## src/rtl/cache_fa_param_if.sv

```systemverilog
// Fetch-side and main-memory-side signals of the fully-associative instruction cache.
// The cache is the slave; the pipeline/memory environment is the master.
interface cache_fa_param_if;
  logic [31:0] PC;
  logic        Req;
  logic        HitWrite;
  logic [31:0] Data_Cache;
  logic        MM_Req;
  logic [31:0] MM_Addr;
  logic        MM_Ack;
  logic [31:0] Data_MM;
  logic [19:0] CNT_HIT;
  logic [19:0] CNT_MISS;

  modport master (
    output PC, Req, MM_Ack, Data_MM,
    input  HitWrite, Data_Cache, MM_Req, MM_Addr, CNT_HIT, CNT_MISS
  );

  modport slave (
    input  PC, Req, MM_Ack, Data_MM,
    output HitWrite, Data_Cache, MM_Req, MM_Addr, CNT_HIT, CNT_MISS
  );
endinterface

```

## src/rtl/cache_fa_param.sv

```systemverilog
// Parametrised fully-associative instruction cache with multi-word blocks,
// FIFO or LFSR replacement and a req/ack block-fill state machine.
module cache_fa_param #(
  parameter int          LINES     = 8,
  parameter int          WORDS     = 1,
  parameter int          POLICY    = 0,
  parameter logic [15:0] LFSR_SEED = 16'hACE1
) (
  input  logic            CLK,
  input  logic            RESET,
  cache_fa_param_if.slave bus
);

  localparam int OFF   = $clog2(WORDS);
  localparam int IDX   = $clog2(LINES);
  localparam int TAG_W = 30 - OFF;
  localparam int AW    = IDX + OFF;

  typedef enum logic [1:0] {IDLE, FILL, RESP} state_t;

  state_t             state_q;
  logic [LINES-1:0]   valid_q;
  logic [TAG_W-1:0]   tag_mem  [LINES];
  logic [31:0]        data_mem [LINES*WORDS];
  logic [31:0]        fbuf     [8];
  logic [TAG_W-1:0]   req_tag_q;
  logic [3:0]         req_wsel_q;
  logic [3:0]         beat_q;
  logic [IDX-1:0]     victim_q;
  logic [IDX-1:0]     fifo_q;
  logic [15:0]        lfsr_q;
  logic [31:0]        data_q;
  logic [19:0]        cnt_hit_q;
  logic [19:0]        cnt_miss_q;

  logic [TAG_W-1:0]   pc_tag;
  logic [3:0]         pc_wsel;
  logic               hit_any;
  logic [IDX-1:0]     hit_line;
  logic               inv_any;
  logic [IDX-1:0]     inv_line;
  logic [IDX-1:0]     victim;
  logic               lookup_hit;
  logic               miss_start;
  logic               last_beat;
  logic               fill_done;
  logic [31:0]        hit_word;
  logic [31:0]        resp_word;
  logic               unused_pc;

  function automatic logic [19:0] sat_inc(input logic [19:0] c);
    return (c == 20'hFFFFF) ? c : c + 20'd1;
  endfunction

  // Fibonacci LFSR, taps 16,14,13,11
  function automatic logic [15:0] lfsr_next(input logic [15:0] l);
    return {l[14:0], l[15] ^ l[13] ^ l[12] ^ l[10]};
  endfunction

  function automatic logic [AW-1:0] widx(input logic [IDX-1:0] line, input logic [3:0] w);
    return AW'(line) * AW'(WORDS) + AW'(w);
  endfunction

  assign pc_tag    = bus.PC[31:OFF+2];
  assign pc_wsel   = bus.PC[5:2] & 4'(WORDS - 1);
  assign unused_pc = ^bus.PC[1:0];

  // Tag search; the descending loop leaves the lowest invalid line selected.
  always_comb begin
    hit_any  = 1'b0;
    hit_line = '0;
    inv_any  = 1'b0;
    inv_line = '0;
    for (int i = LINES - 1; i >= 0; i--) begin
      if (valid_q[IDX'(i)] && (tag_mem[IDX'(i)] == pc_tag)) begin
        hit_any  = 1'b1;
        hit_line = IDX'(i);
      end
      if (!valid_q[IDX'(i)]) begin
        inv_any  = 1'b1;
        inv_line = IDX'(i);
      end
    end
  end

  assign victim     = inv_any ? inv_line : ((POLICY == 1) ? lfsr_q[IDX-1:0] : fifo_q);
  assign lookup_hit = (state_q == IDLE) && bus.Req && hit_any;
  assign miss_start = (state_q == IDLE) && bus.Req && !hit_any;
  assign last_beat  = (beat_q == 4'(WORDS - 1));
  assign fill_done  = (state_q == FILL) && bus.MM_Ack && last_beat;
  assign hit_word   = data_mem[widx(hit_line, pc_wsel)];
  // The final beat is not yet in the fill buffer when the line is committed.
  assign resp_word  = (req_wsel_q == beat_q) ? bus.Data_MM : fbuf[req_wsel_q[2:0]];

  assign bus.HitWrite   = lookup_hit || (state_q == RESP);
  assign bus.Data_Cache = lookup_hit ? hit_word : data_q;
  assign bus.MM_Req     = (state_q == FILL);
  assign bus.MM_Addr    = (state_q == FILL) ?
                          ({req_tag_q, {(OFF+2){1'b0}}} | {26'd0, beat_q, 2'b00}) : 32'd0;
  assign bus.CNT_HIT    = cnt_hit_q;
  assign bus.CNT_MISS   = cnt_miss_q;

  always_ff @(posedge CLK) begin
    if (RESET) begin
      state_q    <= IDLE;
      valid_q    <= '0;
      fifo_q     <= '0;
      lfsr_q     <= LFSR_SEED;
      beat_q     <= '0;
      data_q     <= '0;
      cnt_hit_q  <= '0;
      cnt_miss_q <= '0;
    end else begin
      lfsr_q <= lfsr_next(lfsr_q);
      case (state_q)
        IDLE: begin
          if (lookup_hit) begin
            cnt_hit_q <= sat_inc(cnt_hit_q);
            data_q    <= hit_word;
          end else if (miss_start) begin
            cnt_miss_q <= sat_inc(cnt_miss_q);
            beat_q     <= '0;
            if (!inv_any && (POLICY == 0)) fifo_q <= fifo_q + 1'b1;
            state_q    <= FILL;
          end
        end
        FILL: begin
          if (bus.MM_Ack) begin
            beat_q <= beat_q + 4'd1;
            if (last_beat) begin
              valid_q[victim_q] <= 1'b1;
              data_q            <= resp_word;
              state_q           <= RESP;
            end
          end
        end
        RESP:    state_q <= IDLE;
        default: state_q <= IDLE;
      endcase
    end
  end

  // Line storage and miss context; visibility is governed by valid_q alone.
  always_ff @(posedge CLK) begin
    if (miss_start) begin
      req_tag_q  <= pc_tag;
      req_wsel_q <= pc_wsel;
      victim_q   <= victim;
    end
    if ((state_q == FILL) && bus.MM_Ack) fbuf[beat_q[2:0]] <= bus.Data_MM;
    if (fill_done) begin
      tag_mem[victim_q] <= req_tag_q;
      for (int w = 0; w < WORDS; w++) begin
        data_mem[widx(victim_q, 4'(w))] <= (4'(w) == beat_q) ? bus.Data_MM : fbuf[3'(w)];
      end
    end
  end

endmodule

```

## src/flat_wrapper.sv

```systemverilog
// flat-port wrapper written by rule: the top's interface ports become plain ports
module cache_fa_param_flat 
#(
  parameter int          LINES     = 8,
  parameter int          WORDS     = 1,
  parameter int          POLICY    = 0,
  parameter logic [15:0] LFSR_SEED = 16'hACE1
)
  (CLK, RESET, bus_PC, bus_Req, bus_MM_Ack, bus_Data_MM, bus_HitWrite, bus_Data_Cache, bus_MM_Req, bus_MM_Addr, bus_CNT_HIT, bus_CNT_MISS);
  cache_fa_param_if bus_i ();
  input  logic CLK;
  input  logic RESET;
  input wire logic [$bits(bus_i.PC)-1:0] bus_PC;
  input wire logic [$bits(bus_i.Req)-1:0] bus_Req;
  input wire logic [$bits(bus_i.MM_Ack)-1:0] bus_MM_Ack;
  input wire logic [$bits(bus_i.Data_MM)-1:0] bus_Data_MM;
  output wire logic [$bits(bus_i.HitWrite)-1:0] bus_HitWrite;
  output wire logic [$bits(bus_i.Data_Cache)-1:0] bus_Data_Cache;
  output wire logic [$bits(bus_i.MM_Req)-1:0] bus_MM_Req;
  output wire logic [$bits(bus_i.MM_Addr)-1:0] bus_MM_Addr;
  output wire logic [$bits(bus_i.CNT_HIT)-1:0] bus_CNT_HIT;
  output wire logic [$bits(bus_i.CNT_MISS)-1:0] bus_CNT_MISS;
  assign bus_i.PC = bus_PC;
  assign bus_i.Req = bus_Req;
  assign bus_i.MM_Ack = bus_MM_Ack;
  assign bus_i.Data_MM = bus_Data_MM;
  assign bus_HitWrite = bus_i.HitWrite;
  assign bus_Data_Cache = bus_i.Data_Cache;
  assign bus_MM_Req = bus_i.MM_Req;
  assign bus_MM_Addr = bus_i.MM_Addr;
  assign bus_CNT_HIT = bus_i.CNT_HIT;
  assign bus_CNT_MISS = bus_i.CNT_MISS;
  cache_fa_param #(.LINES(LINES), .WORDS(WORDS), .POLICY(POLICY), .LFSR_SEED(LFSR_SEED)) u_core (.CLK(CLK), .RESET(RESET), .bus(bus_i));
endmodule
```

## config.mk

```make
export PLATFORM = asap7
export DESIGN_NAME = cache_fa_param_flat
export DESIGN_NICKNAME = d
export VERILOG_FILES = /design/src/rtl/cache_fa_param_if.sv /design/src/rtl/cache_fa_param.sv /design/src/flat_wrapper.sv
export SDC_FILE = /design/constraint.sdc
export NUM_CORES = 1
export LEC_CHECK = 0
export BUFFER_PORTS_ARGS = -buffer_cell BUFx4_ASAP7_75t_R
export CAP_MARGIN = 20
export CORE_MARGIN = 1
export CORE_UTILIZATION = 45
export CORNER = TC
export DETAILED_ROUTE_END_ITERATION = 12
export PLACE_DENSITY = 0.73
export SLEW_MARGIN = 20
export SYNTH_ARGS = -nofsm -noshare
export SYNTH_HDL_FRONTEND = slang
export SYNTH_SLANG_ARGS = --single-unit
```

## constraint.sdc

```tcl
# times in ps, capacitances in fF
create_clock -name CLK -period 930 [get_ports CLK]
set_clock_uncertainty 20 [all_clocks]
set_input_delay 232.5 -clock CLK [delete_from_list [all_inputs] [get_ports CLK]]
set_output_delay 232.5 -clock CLK [all_outputs]
set_load 2 [all_outputs]
```

# ---- Word level (Yosys, flattened, before mapping)
# Memory sizes are Yosys's and may differ from the RTL's.
# Cells that the tools add are included.
dict set report word_totals {
  memories 3
  ramBits 752
  register_bits 122
  word_cells 96
  in_bits 68
}
dict set report classes {
  magnitude_cmp 2
  reduce_logical 22
  n_eq_ne 12
  n_bitwise 6
  addsub 4
  muxes 38
}
# memory words width rd rd_ports_with_merged_regs write_ports line
set memory_table {}
lappend memory_table {u_core.data_mem 8 32 1 0 1 cache_fa_param.sv:24} ;# logic [31:0] data_mem [LINES*WORDS];
lappend memory_table {u_core.fbuf 8 32 1 0 1 cache_fa_param.sv:25} ;# logic [31:0] fbuf [8];
lappend memory_table {u_core.tag_mem 8 30 4 0 1 cache_fa_param.sv:23} ;# logic [TAG_W-1:0] tag_mem [LINES];
# operator n
set op_table {}
lappend op_table {{2-to-1 mux 32 bit} 5}
lappend op_table {{equality test 30 bit} 4}
lappend op_table {{one-hot mux 32 bit (2 select lines)} 1}
lappend op_table {{adder 20 x 1 -> 20 bit, second input constant} 2}
lappend op_table {{equality test 20 bit, second input constant} 2}
lappend op_table {{bitwise OR 32 x 6 -> 32 bit} 1}
lappend op_table {{2-to-1 mux 2 bit} 12}
lappend op_table {{AND reduction 4 bit} 4}
lappend op_table {{2-to-1 mux 1 bit} 13}
lappend op_table {{2-to-1 mux 4 bit} 3}
lappend op_table {{logical AND 1 bit} 10}
lappend op_table {{AND reduction 3 bit} 3}
lappend op_table {{bitwise OR 8 bit} 1}
lappend op_table {{one-hot mux 4 bit (2 select lines)} 1}
lappend op_table {{adder 4 x 1 -> 4 bit, second input constant} 1}
lappend op_table {{zero test 4 bit} 1}
lappend op_table {{less-than comparator 3 x 4 -> 1 bit, second input constant} 1}
lappend op_table {{inequality test 2 x 1 -> 1 bit, second input constant} 2}
lappend op_table {{inequality test 2 bit, second input constant} 2}
lappend op_table {{NOT 1 bit} 4}
lappend op_table {{one-hot mux 2 bit (2 select lines)} 1}
lappend op_table {{adder 3 x 1 -> 3 bit, second input constant} 1}
lappend op_table {{demux 1 bit (select 3 bit)} 1}
lappend op_table {{>= comparator 3 x 1 -> 1 bit, second input constant} 1}
lappend op_table {{other kinds (7)} 7}

# ---- Longest topological paths before layout
# Gate-level depths: netlist (run 1).
# An unclocked memory read counts as a cell.
dict set report depth {
  word_depth 12
  mapped_depth 13
}

# ---- Worst setup path after synthesis (run 1)
# Ideal clock, no wire load.
dict set report synth_path {
  path_type {input -> output}
  from {input bus_PC[31]}
  to {output bus_Data_Cache[21]}
  arrival_time_ps 602.5
  n_path_buf 5
  cell_stages 12
  t_required_ps 677.5
  slack_ps 75.0
  path_cell_list {BUFx3 XNOR2x2 OR4x1 OR4x1 OR4x1 BUFx3 NAND2x2 OAI21x1 BUFx2 BUFx2 BUFx2 AOI21x1}
}
dict set report synth_via {
  elab_chain_cells 8
}
# item line
set synth_rtl {}
lappend synth_rtl {{start, declared} flat_wrapper.sv:13} ;# input wire logic [$bits(bus_i.PC)-1:0] bus_PC;
lappend synth_rtl {{equality test 30 bit} cache_fa_param.sv:75} ;# if (valid_q[IDX'(i)] && (tag_mem[IDX'(i)] == pc_tag)) begin
lappend synth_rtl {{logical AND 1 bit} cache_fa_param.sv:75}
lappend synth_rtl {{2-to-1 mux 2 bit / 2-to-1 mux 1 bit (equally long branches) (4 in a row)} cache_fa_param.sv:75}
lappend synth_rtl {{memory read (8 x 32 bit) / logical AND 1 bit (equally long branches)} n/a}
lappend synth_rtl {{2-to-1 mux 32 bit *} cache_fa_param.sv:96} ;# assign bus.Data_Cache = lookup_hit ? hit_word : data_q;
lappend synth_rtl {{end, declared} flat_wrapper.sv:18} ;# output wire logic [$bits(bus_i.Data_Cache)-1:0] bus_Data_Cache;
# Mark *: on every way between the ends. The rest lies on a longest branch, timed or not.

# ---- Worst setup path in the final report (run 1)
dict set report layout_path {
  from {input bus_PC[28]}
  to {output bus_Data_Cache[24]}
}
# The elaborated chain is that of the path after synthesis.

==> results of run 1 <==
## metrics by stage
stage,util (%),area [µm²]
after floorplan,-,300
after global placement,47.6,315
after detailed placement,47.6,315
after CTS,49.2,325
after global routing,49.7,328
final,49.7,328
## synth_stat cells (27+ instances only)
library cell	count	area, µm²
AO21x1	161	14.1
AND2x2	163	14.3
NOR2x1	185	16.2
AND4x1	38	3.88
OA21x2	195	19.9
OR3x1	134	11.7
AOI21x1	166	19.4
INVx1	118	5.16
NAND2x1	149	13.0
AO211x2	30	7.00
XNOR2x2	75	12.0
DFFHQNx1	398	116
NOR2x2	27	3.94
OR4x1	67	6.84
AND3x1	65	5.69
BUFx2	139	10.1
## worst max-delay path, stage by stage
cell and delay (ps):
BUFx4 29, XNOR2x2 39, OR4x1 40, OR5x1 47, OR5x1 63, OAI21x1 28
BUFx6f 27, BUFx6f 20, AND3x1 27, AO211x2 23, AND4x1 37, AOI21x1 17
BUFx4 34
## cell type report
| cell class | instances | area share [%] |
|---|---|---|
| well taps | 238 | 2.12 |
| tie cells | 2 | 0.0267 |
| repair buffers | 225 | 7.36 |
| multi-input cells | 1587 | 50.3 |
| clock inverters | 4 | 0.213 |
| clock buffers | 36 | 3.00 |
| flip-flops and latches | 398 | 35.4 |
| inverters | 118 | 1.57 |
## repair_timing
item	in CTS	in global routing
resized for setup	0	7
setup buffers	0	3
setup endpoints to repair	0	8
endpoints found under the hold margin	0	0
## path summary, 6_finish.rpt
path | from | endpoint | slack, ps
max | bus_PC[28] | bus_Data_Cache[24] | 5
min reg2reg | u_core.data_mem[2][30] | u_core.data_mem[2][30] | 32
max reg2reg | u_core.tag_mem[0][5] | u_core.bus.CNT_HIT[16] | 343
min | u_core.data_mem[2][30] | u_core.data_mem[2][30] | 32
## where the power goes
part	switching, mW	leakage, nW	internal [mW]
logic	0.131	216	0.180
registers	0.0916	87.9	0.654
clock network	0.185	16.1	0.227
## kinds of logic after synthesis
group / Yosys count
buffers and inverters: 287
and+or+nand+nor: 879
other: 1
AOI/OAI and AO/OA: 611
xor gates and xnor gates: 97
DFF: 398
## per-layer routing
layer	GRT usage, %	vias to the layer above	wire length, µm
M7	0	-	0
M2	25.4	11500	2650
M1	-	7875	-
M3	21.3	1391	3280
M4	2.77	200	820
M6	0	0	0
M5	2.37	0	228
## state kept, by name (all words and copies together) (netlist names)
name / flops
u_core.fifo_q: 3
u_core.victim_q: 3
u_core.data_mem: 128
u_core.req_tag_q: 30
u_core.bus.CNT_HIT: 20
u_core.fbuf: 32
u_core.valid_q: 4
u_core.state_q: 2
u_core.beat_q: 4
u_core.tag_mem: 120
u_core.bus.CNT_MISS: 20
u_core.data_q: 32
==> metrics.md, run 1 <==
| Metric | Value |
|---|---|
| Outcome | `finished clean` |
| Peak VDD IR | `1.63 mV` |
| Synth Area per Inst | `0.132 µm²` |
| Register area | `116 µm²` |
| PwrDens | `4480 nW/µm²` |
| CTS sink count | `398` |
| ANT nets after route | `0` |
| Synth async-reset ratio | `0%` |
| Count of different cell masters after synthesis | `36` |
| Worst-path fanout max | `9` |
| Commonest non-fill, non-tap cell in the layout | `DFFHQNx1` |
| Global Route Usage Sum | `10.6%` |
| TritonCTS clock tree | `done` |
| IO Pins | `174` |
| Actual slew at the worst max-slew pin | `237 ps` |
| Layout area overhead | `9.52%` |
| Yosys warning total | `1` |
| Critical path data arrival time | `672 ps` |
| Post-synthesis cell area | `300 µm²` |
| Area share of xor/xnor cells in the synthesized design | `5.23%` |
| Port-buffer cells | `169` |
| CTS root buf | `BUFx8` |
| Die ar. | `773 µm²` |
| DP Cell Count | `2,551` |
| Place WS | `7.60 ps` |
| Simple-Gate Fraction of Synth Area | `27.2%` |
| DRT iter0 DRCs | `333` |
| Worst Path Required | `678 ps` |
| Initial Util | `45.3%` |
| Most frequent cells in the layout | `DFFHQNx1, OA21x2, NOR2x1` |
| Pre-Repair DR Iteration Count | `4` |
| Vias in the first global route | `19.1k` |
| Hold WS | `32.1 ps` |
| Hold crit path type | `reg -> reg` |
| Final GP Congestion | `0.645` |
| Compound-Gate Fraction of Synth Area | `22.7%` |
| Register bit total from synthesis | `398` |
| RSZ-0062 raised after global routing | `yes` |
| Clock-pin transition on the worst setup and hold timing paths | `17 ps` |
| Lkg Pwr | `320 nW` |
| Core area | `661 µm²` |
| Wirelength per Cell | `2.68 µm` |
| # diodes | `0` |
| Max Freq | `1080 MHz` |
| Crit path time final | `925 ps` |
| Relative slew slack | `26.0%` |
| CP Launch Type | `primary input` |
| Via density | `8.02` |
| CTS hold repair buffers | `0` |
| Synthesized instance count | `2,273` |
| Fin Setup TNS | `0 ps` |
| # fillers | `3,124` |
| Share of layout cells above drive strength 1 | `33.5%` |
| Final setup vio count | `0` |
| CTS buffer count | `23` |
| Reg2Reg Depth | `12` |
| Worst-Skew Late Latency | `98 ps` |
| GRT overflow | `0` |
| Final worst slack | `5.40 ps` |
| # DRC | `0` |
| Main combinational cell family by area after synthesis | `simple AND/OR/NAND/NOR gates` |
| Dominant synthesized flop cell | `DFFHQNx1` |
| Hold Vio Cnt, Final | `0` |
| Worst Hold Depth | `1` |
| CP endpoint kind | `primary output` |
| DR vias | `20.9k` |
| First-pass GRT wire length | `10,500 µm` |
| Part of the cycle the worst path needs | `99.4%` |
| Synthesized-area fraction occupied by adder cells | `0%` |
| DP HPWL | `4890 µm` |
| Crit path kind | `in -> out` |
| Area of the multi-input gates | `165 µm²` |
| DIE WIDTH | `27.8 µm` |
| Power Total | `1.47 mW` |
| Nets | `2,423` |
| Slew Limit Fails | `0` |
| Rows | `95` |
| Finished Layout Cells | `2,608` |
| MaxCap Viol Count | `0` |
| Largest net degree at the start of global routing | `71` |
| CTS HTree Levels | `1` |
| WL final | `6980 µm` |
| Die height | `27.8 µm` |
| Clk buf depth | `3` |
| Sequential share of the synthesized area | `38.7%` |
Note: power is estimated with default switching activity, not from simulation.
==> inputs of run 2 (changes only) <==
--- a/config.mk
+++ b/config.mk
@@ -5,13 +5,14 @@
 export SDC_FILE = /design/constraint.sdc
 export NUM_CORES = 1
 export LEC_CHECK = 0
+export ABC_AREA = 1
 export BUFFER_PORTS_ARGS = -buffer_cell BUFx4_ASAP7_75t_R
 export CAP_MARGIN = 20
 export CORE_MARGIN = 1
 export CORE_UTILIZATION = 45
 export CORNER = TC
 export DETAILED_ROUTE_END_ITERATION = 12
-export PLACE_DENSITY = 0.73
+export PLACE_DENSITY = 0.72
 export SLEW_MARGIN = 20
 export SYNTH_ARGS = -nofsm -noshare
 export SYNTH_HDL_FRONTEND = slang
==> run 2 against run 1 <==
Sequential power up 5.8%. Clock power up 1%. Area after synthesis increased by 7.4%. Global-route usage grew 0.11 points. Register-to-register slack got worse by 49 ps. Via count is 6.5% higher. Critical endpoint is now bus_Data_Cache[28]. Largest cell class unchanged. Largest power group unchanged.
==> metrics.md, run 2 <==
| Metric | Value |
|---|---|
| Outcome | `finished clean` |
| Count of different cell masters after synthesis | `37` |
| Final setup vio count | `0` |
| Design area | `347 µm²` |
| Crit path kind | `in -> out` |
| Peak VDD IR | `2.41 mV` |
| GRT overflow | `0` |
| Final GP Congestion | `0.596` |
| Largest cells by area after synthesis | `DFFHQNx1, NOR2x1, AO21x1` |
| CTS HTree Levels | `1` |
| Top cell type's share of synthesized area | `36.1%` |
| Worst-Skew Late Latency | `99 ps` |
| Final core utilization | `49.2%` |
| RSZ-0062 raised after global routing | `no` |
| Actual slew at the worst max-slew pin | `263 ps` |
| Largest regs | `u_core.data_mem: 128 flops, u_core.tag_mem: 120 flops` |
| Hold Vio Cnt, Final | `0` |
| Most frequent cells in the layout | `NOR2x1, DFFHQNx1, AO21x1` |
| Setup repair bufs after CTS | `0` |
| Post-synthesis cell area | `322 µm²` |
| DRT iter0 DRCs | `458` |
| CTS hold repair buffers | `0` |
| Largest net degree at the start of global routing | `117` |
| DIE WIDTH | `28.7 µm` |
| Yosys warning total | `1` |
| CP Launch Type | `primary input` |
| Register with the most flip-flops | `u_core.data_mem` |
| Via density | `7.74` |
| Worst Path Required | `678 ps` |
| DR vias | `22.3k` |
| Relative slew slack | `17.8%` |
| Clk buf depth | `3` |
| Lkg Pwr | `314 nW` |
| Layout area overhead | `7.94%` |
| Crit path time final | `905 ps` |
| Commonest non-fill, non-tap cell in the layout | `NOR2x1` |
| Critical path data arrival time | `653 ps` |
| Global Route Usage Sum | `10.7%` |
| Die ar. | `826 µm²` |
| Hold crit path type | `reg -> reg` |
| Sequential share of the synthesized area | `36.1%` |
| Post-CTS Resized | `0` |
| Die height | `28.7 µm` |
| CTS buffer count | `23` |
| Min-Delay Startpoint | `u_core.bus.CNT_MISS[18]` |
| Dominant synthesized flop cell | `DFFHQNx1` |
| Synth async-reset ratio | `0%` |
| Port-buffer cells | `169` |
| Worst Hold End | `u_core.bus.CNT_MISS[18]` |
| Finished Layout Cells | `2,878` |
| WL final | `7590 µm` |
| First-pass GRT wire length | `11,300 µm` |
| Initial Util | `45.6%` |
| Rows | `98` |
| # DRC | `0` |
| Hold WS | `34.3 ps` |
| Place WS | `72.7 ps` |
| Vias in the first global route | `20.3k` |
| Clock-pin transition on the worst setup and hold timing paths | `16 ps` |
| ANT nets after route | `0` |
| Slew Limit Fails | `0` |
| Post-DP Area | `334 µm²` |
| Register bit total from synthesis | `398` |
| Final worst slack | `24.7 ps` |
| Wirelength per Cell | `2.64 µm` |
| Fin Setup TNS | `0 ps` |
| Critical path startpoint | `bus_PC[4]` |
| # diodes | `0` |
| Most frequent cell after synthesis | `NOR2x1` |
| CTS sink count | `398` |
| Largest area contributor in the netlist | `DFFHQNx1` |
| DP Cell Count | `2,831` |
| Pre-Repair DR Iteration Count | `4` |
| Core area | `706 µm²` |
| Max Freq | `1100 MHz` |
| Nets | `2,684` |
| Largest register FFs | `128` |
| Worst Hold Depth | `1` |
| CTS root buf | `BUFx8` |
| R2r setup slk | `294 ps` |
| Worst reg2reg path startpoint | `u_core.state_q[1]` |
| Synth top cells by count | `NOR2x1, DFFHQNx1, AO21x1` |
| Part of the cycle the worst path needs | `97.3%` |
| DP HPWL | `5140 µm` |
| CP endpoint kind | `primary output` |
| Synthesized instance count | `2,569` |
| MaxCap Viol Count | `0` |
| IO Pins | `174` |
| Worst-path fanout max | `39` |
| PwrDens | `4840 nW/µm²` |
| Reg2Reg Depth | `11` |
| Synth Area per Inst | `0.125 µm²` |
| Share of layout cells above drive strength 1 | `20.4%` |
| Power Total | `1.68 mW` |
| # fillers | `3,518` |
| TritonCTS clock tree | `done` |
| Critical register-to-register path endpoint | `u_core.data_mem[2][23]` |
## run 2: final cells by class
type	instances	area, µm²	share of cell area (%)
Timing Repair Buffer	198	22.8	6.55
Clock buffer	37	10.0	2.89
Tie cell	2	0.0875	0.0252
Tap cell	246	7.17	2.07
Clock inverter	4	0.685	0.197
Multi-Input combinational cell	1849	184	53.0
Inverter	144	6.55	1.89
Sequential cell	398	116	33.4
## run 2: worst max path at each step
stage / to / cells after the start
6_report: bus_Data_Cache[28] / 14
5_1_grt: bus_Data_Cache[28] / 14
4_1_cts: bus_Data_Cache[8] / 15
3_5_place_dp: bus_Data_Cache[18] / 15
3_3_place_gp: bus_Data_Cache[22] / 15
2_1_floorplan: bus_Data_Cache[13] / 14
## run 2: metal layers
metal | wire [µm] | up-vias | share of wire (%) | track usage [%]
M1 | - | 8511 | - | -
M2 | 2880 | 12400 | 38 | 24.9
M3 | 3790 | 1252 | 50 | 23.0
M4 | 715 | 162 | 9.4 | 2.19
M5 | 197 | 2 | 2.6 | 1.82
M6 | 0 | 0 | 0 | 0
M7 | 0 | - | 0 | 0
## run 2: cell families after synthesis
group	Yosys count	synth area share, %
flip-flops	398	36.1
XOR/XNOR	70	3.50
AND/OR/NAND/NOR	965	27.6
AO/OA/AOI/OAI	814	26.0
buffers and inverters	321	6.74
other	1	0.0136
## run 2: power by group
part           switching, mW  internal [mW]  leakage (nW)
combinational          0.232          0.241           210
sequential             0.102          0.687          87.9
clock                  0.187          0.231          16.3
## run 2: critical path, cell delays in order
cell and delay, ps:
BUFx4 32, OR2x2 34, NAND2x1 18, NOR2x1 18, NAND2x1 14, NOR2x1 13, NAND2x1 18, NOR2x2 22
BUFx6f 32, BUFx24 53, OAI21x1 32, AOI21x1 17, AOI21x1 22, BUFx4 31
==> inputs of run 3 (changes only) <==
--- a/config.mk
+++ b/config.mk
@@ -12,7 +12,7 @@
 export CORE_UTILIZATION = 45
 export CORNER = TC
 export DETAILED_ROUTE_END_ITERATION = 12
-export PLACE_DENSITY = 0.72
+export PLACE_DENSITY = 0.75
 export SLEW_MARGIN = 20
 export SYNTH_ARGS = -nofsm -noshare
 export SYNTH_HDL_FRONTEND = slang
==> run 3 against run 2 <==
Worst setup slack better by 23 ps. Combinational power hardly changed. Die area stayed put. First-iteration DRC count is 23% lower. Wire length fell by 1.3%. Fmax grew 2.6%.
==> metrics.md, run 3 (synthesis results as in run 2) <==
| Metric | Value |
|---|---|
| Largest net degree at the start of global routing | `67` |
| Worst Path Required | `678 ps` |
| DRT iter0 DRCs | `352` |
| Slew Limit Fails | `0` |
| Pre-Repair DR Iteration Count | `4` |
| Final core utilization | `49.0%` |
| Fin Setup TNS | `0 ps` |
| Global Route Usage Sum | `10.6%` |
| MaxCap Viol Count | `0` |
| Switch Pwr | `524 µW` |
| Die height | `28.7 µm` |
| Final setup vio count | `0` |
| Peak VDD IR | `3.07 mV` |
| Register area | `116 µm²` |
| GRT overflow | `0` |
| WL final | `7490 µm` |
| CTS sink count | `398` |
| TritonCTS clock tree | `done` |
| CP Launch Type | `primary input` |
| Setup repair bufs after CTS | `0` |
| Final GP Congestion | `0.647` |
| Critical path data arrival time | `630 ps` |
| Actual slew at the worst max-slew pin | `264 ps` |
| # diodes | `0` |
| Rows | `98` |
| Layout area overhead | `7.54%` |
| Hold crit path type | `reg -> reg` |
| Combinational share of power | `28.3%` |
| Largest regs | `u_core.data_mem: 128 flops, u_core.tag_mem: 120 flops` |
| CTS HTree Levels | `1` |
| First-pass GRT wire length | `11,300 µm` |
| Clk buf depth | `3` |
| Sequential fraction of design power | `47.2%` |
| Switch share | `31.4%` |
| Largest register FFs | `128` |
| Nets | `2,685` |
| Post-CTS Resized | `0` |
| Die ar. | `826 µm²` |
| Max Freq | `1130 MHz` |
| RSZ-0062 raised after global routing | `no` |
| ANT nets after route | `0` |
| Worst-Skew Late Latency | `101 ps` |
| Crit path time final | `882 ps` |
| Most frequent cells in the layout | `NOR2x1, DFFHQNx1, AO21x1` |
| Part of the cycle the worst path needs | `94.8%` |
| Vias in the first global route | `20.4k` |
| DR vias | `22.2k` |
| DIE WIDTH | `28.7 µm` |
| Wirelength per Cell | `2.60 µm` |
| Clock share of power | `24.5%` |
| Crit path kind | `in -> out` |
| CTS hold repair buffers | `0` |
| Hold Vio Cnt, Final | `0` |
| Clock-pin transition on the worst setup and hold timing paths | `16 ps` |
| Outcome | `finished clean` |
| Lkg Pwr | `309 nW` |
| Register with the most flip-flops | `u_core.data_mem` |
| IO Pins | `174` |
| # fillers | `3,405` |
| Design internal power | `1.15 mW` |
| # DRC | `0` |
| CTS root buf | `BUFx8` |
| PwrDens | `4830 nW/µm²` |
| Via density | `7.71` |
| Area of the multi-input gates | `184 µm²` |
| DP HPWL | `5130 µm` |
| Initial Util | `45.6%` |
| CTS buffer count | `24` |
| Share of layout cells above drive strength 1 | `20.4%` |
| Worst-path fanout max | `66` |
| Relative slew slack | `17.4%` |
| Core area | `706 µm²` |
| CP endpoint kind | `primary output` |
| Commonest non-fill, non-tap cell in the layout | `NOR2x1` |
| Port-buffer cells | `169` |
==> run 3: layout make-up <==
cell class / count / share of cell area [%]
multi-input cells: 1849 / 53.2
flip-flops and latches: 398 / 33.5
repair buffers: 198 / 6.21
clock buffers: 36 / 2.73
well taps: 246 / 2.07
inverters: 144 / 1.89
clock inverters: 5 / 0.362
tie cells: 2 / 0.0253
==> run 3: critical path, stage by stage <==
cell and delay, ps:
BUFx4 37, NOR2x1 26, NOR2x1 19, NAND2x1 15
NOR2x1 13, NAND2x1 14, NOR2x1 20, NAND2x2 22
OAI21x1 28, OAI21x1 22, BUFx10 39, AND2x2 43
AOI21x1 13, BUFx4 33
==> run 3: worst paths after layout <==
check | from | slack (ps) | depth (start not counted) | to
max | bus_PC[8] | 48 | 14 | bus_Data_Cache[20]
min | u_core.fifo_q[2] | 29 | 1 | u_core.victim_q[2]
max reg2reg | u_core.state_q[1] | 234 | 10 | u_core.tag_mem[3][21]
min reg2reg | u_core.fifo_q[2] | 29 | 1 | u_core.victim_q[2]
==> run 3: metrics by stage <==
stage	power (mW)	instance area [µm²]	hold slack (ps)	cells	setup WS (ps)
floorplan	1.20	322	31.4	2570	171
global placement	1.27	334	33.2	2833	62.3
detailed placement	1.27	334	33.7	2833	57.3
CTS	1.67	345	24.8	2874	55.3
global route	1.72	346	30.0	2878	35.2
finish	1.67	346	28.8	2878	47.9
==> run 3: metal layers <==
metal / global-route usage (%) / vias to the layer above / routed length (µm)
M7: 0 / - / 0
M6: 0 / 0 / 0
M5: 2.15 / 0 / 248
M4: 1.83 / 179 / 681
M3: 22.8 / 1214 / 3800
M2: 24.5 / 12300 / 2760
M1: - / 8512 / -
==> run 3: power by group through the flow <==
stage	clock network (mW)	registers, mW	logic [mW]
final	0.410	0.789	0.473
after global routing	0.426	0.794	0.494
after CTS	0.412	0.789	0.471
after detailed placement	0	0.806	0.469
after global placement	0	0.804	0.463
after floorplan	0	0.793	0.410
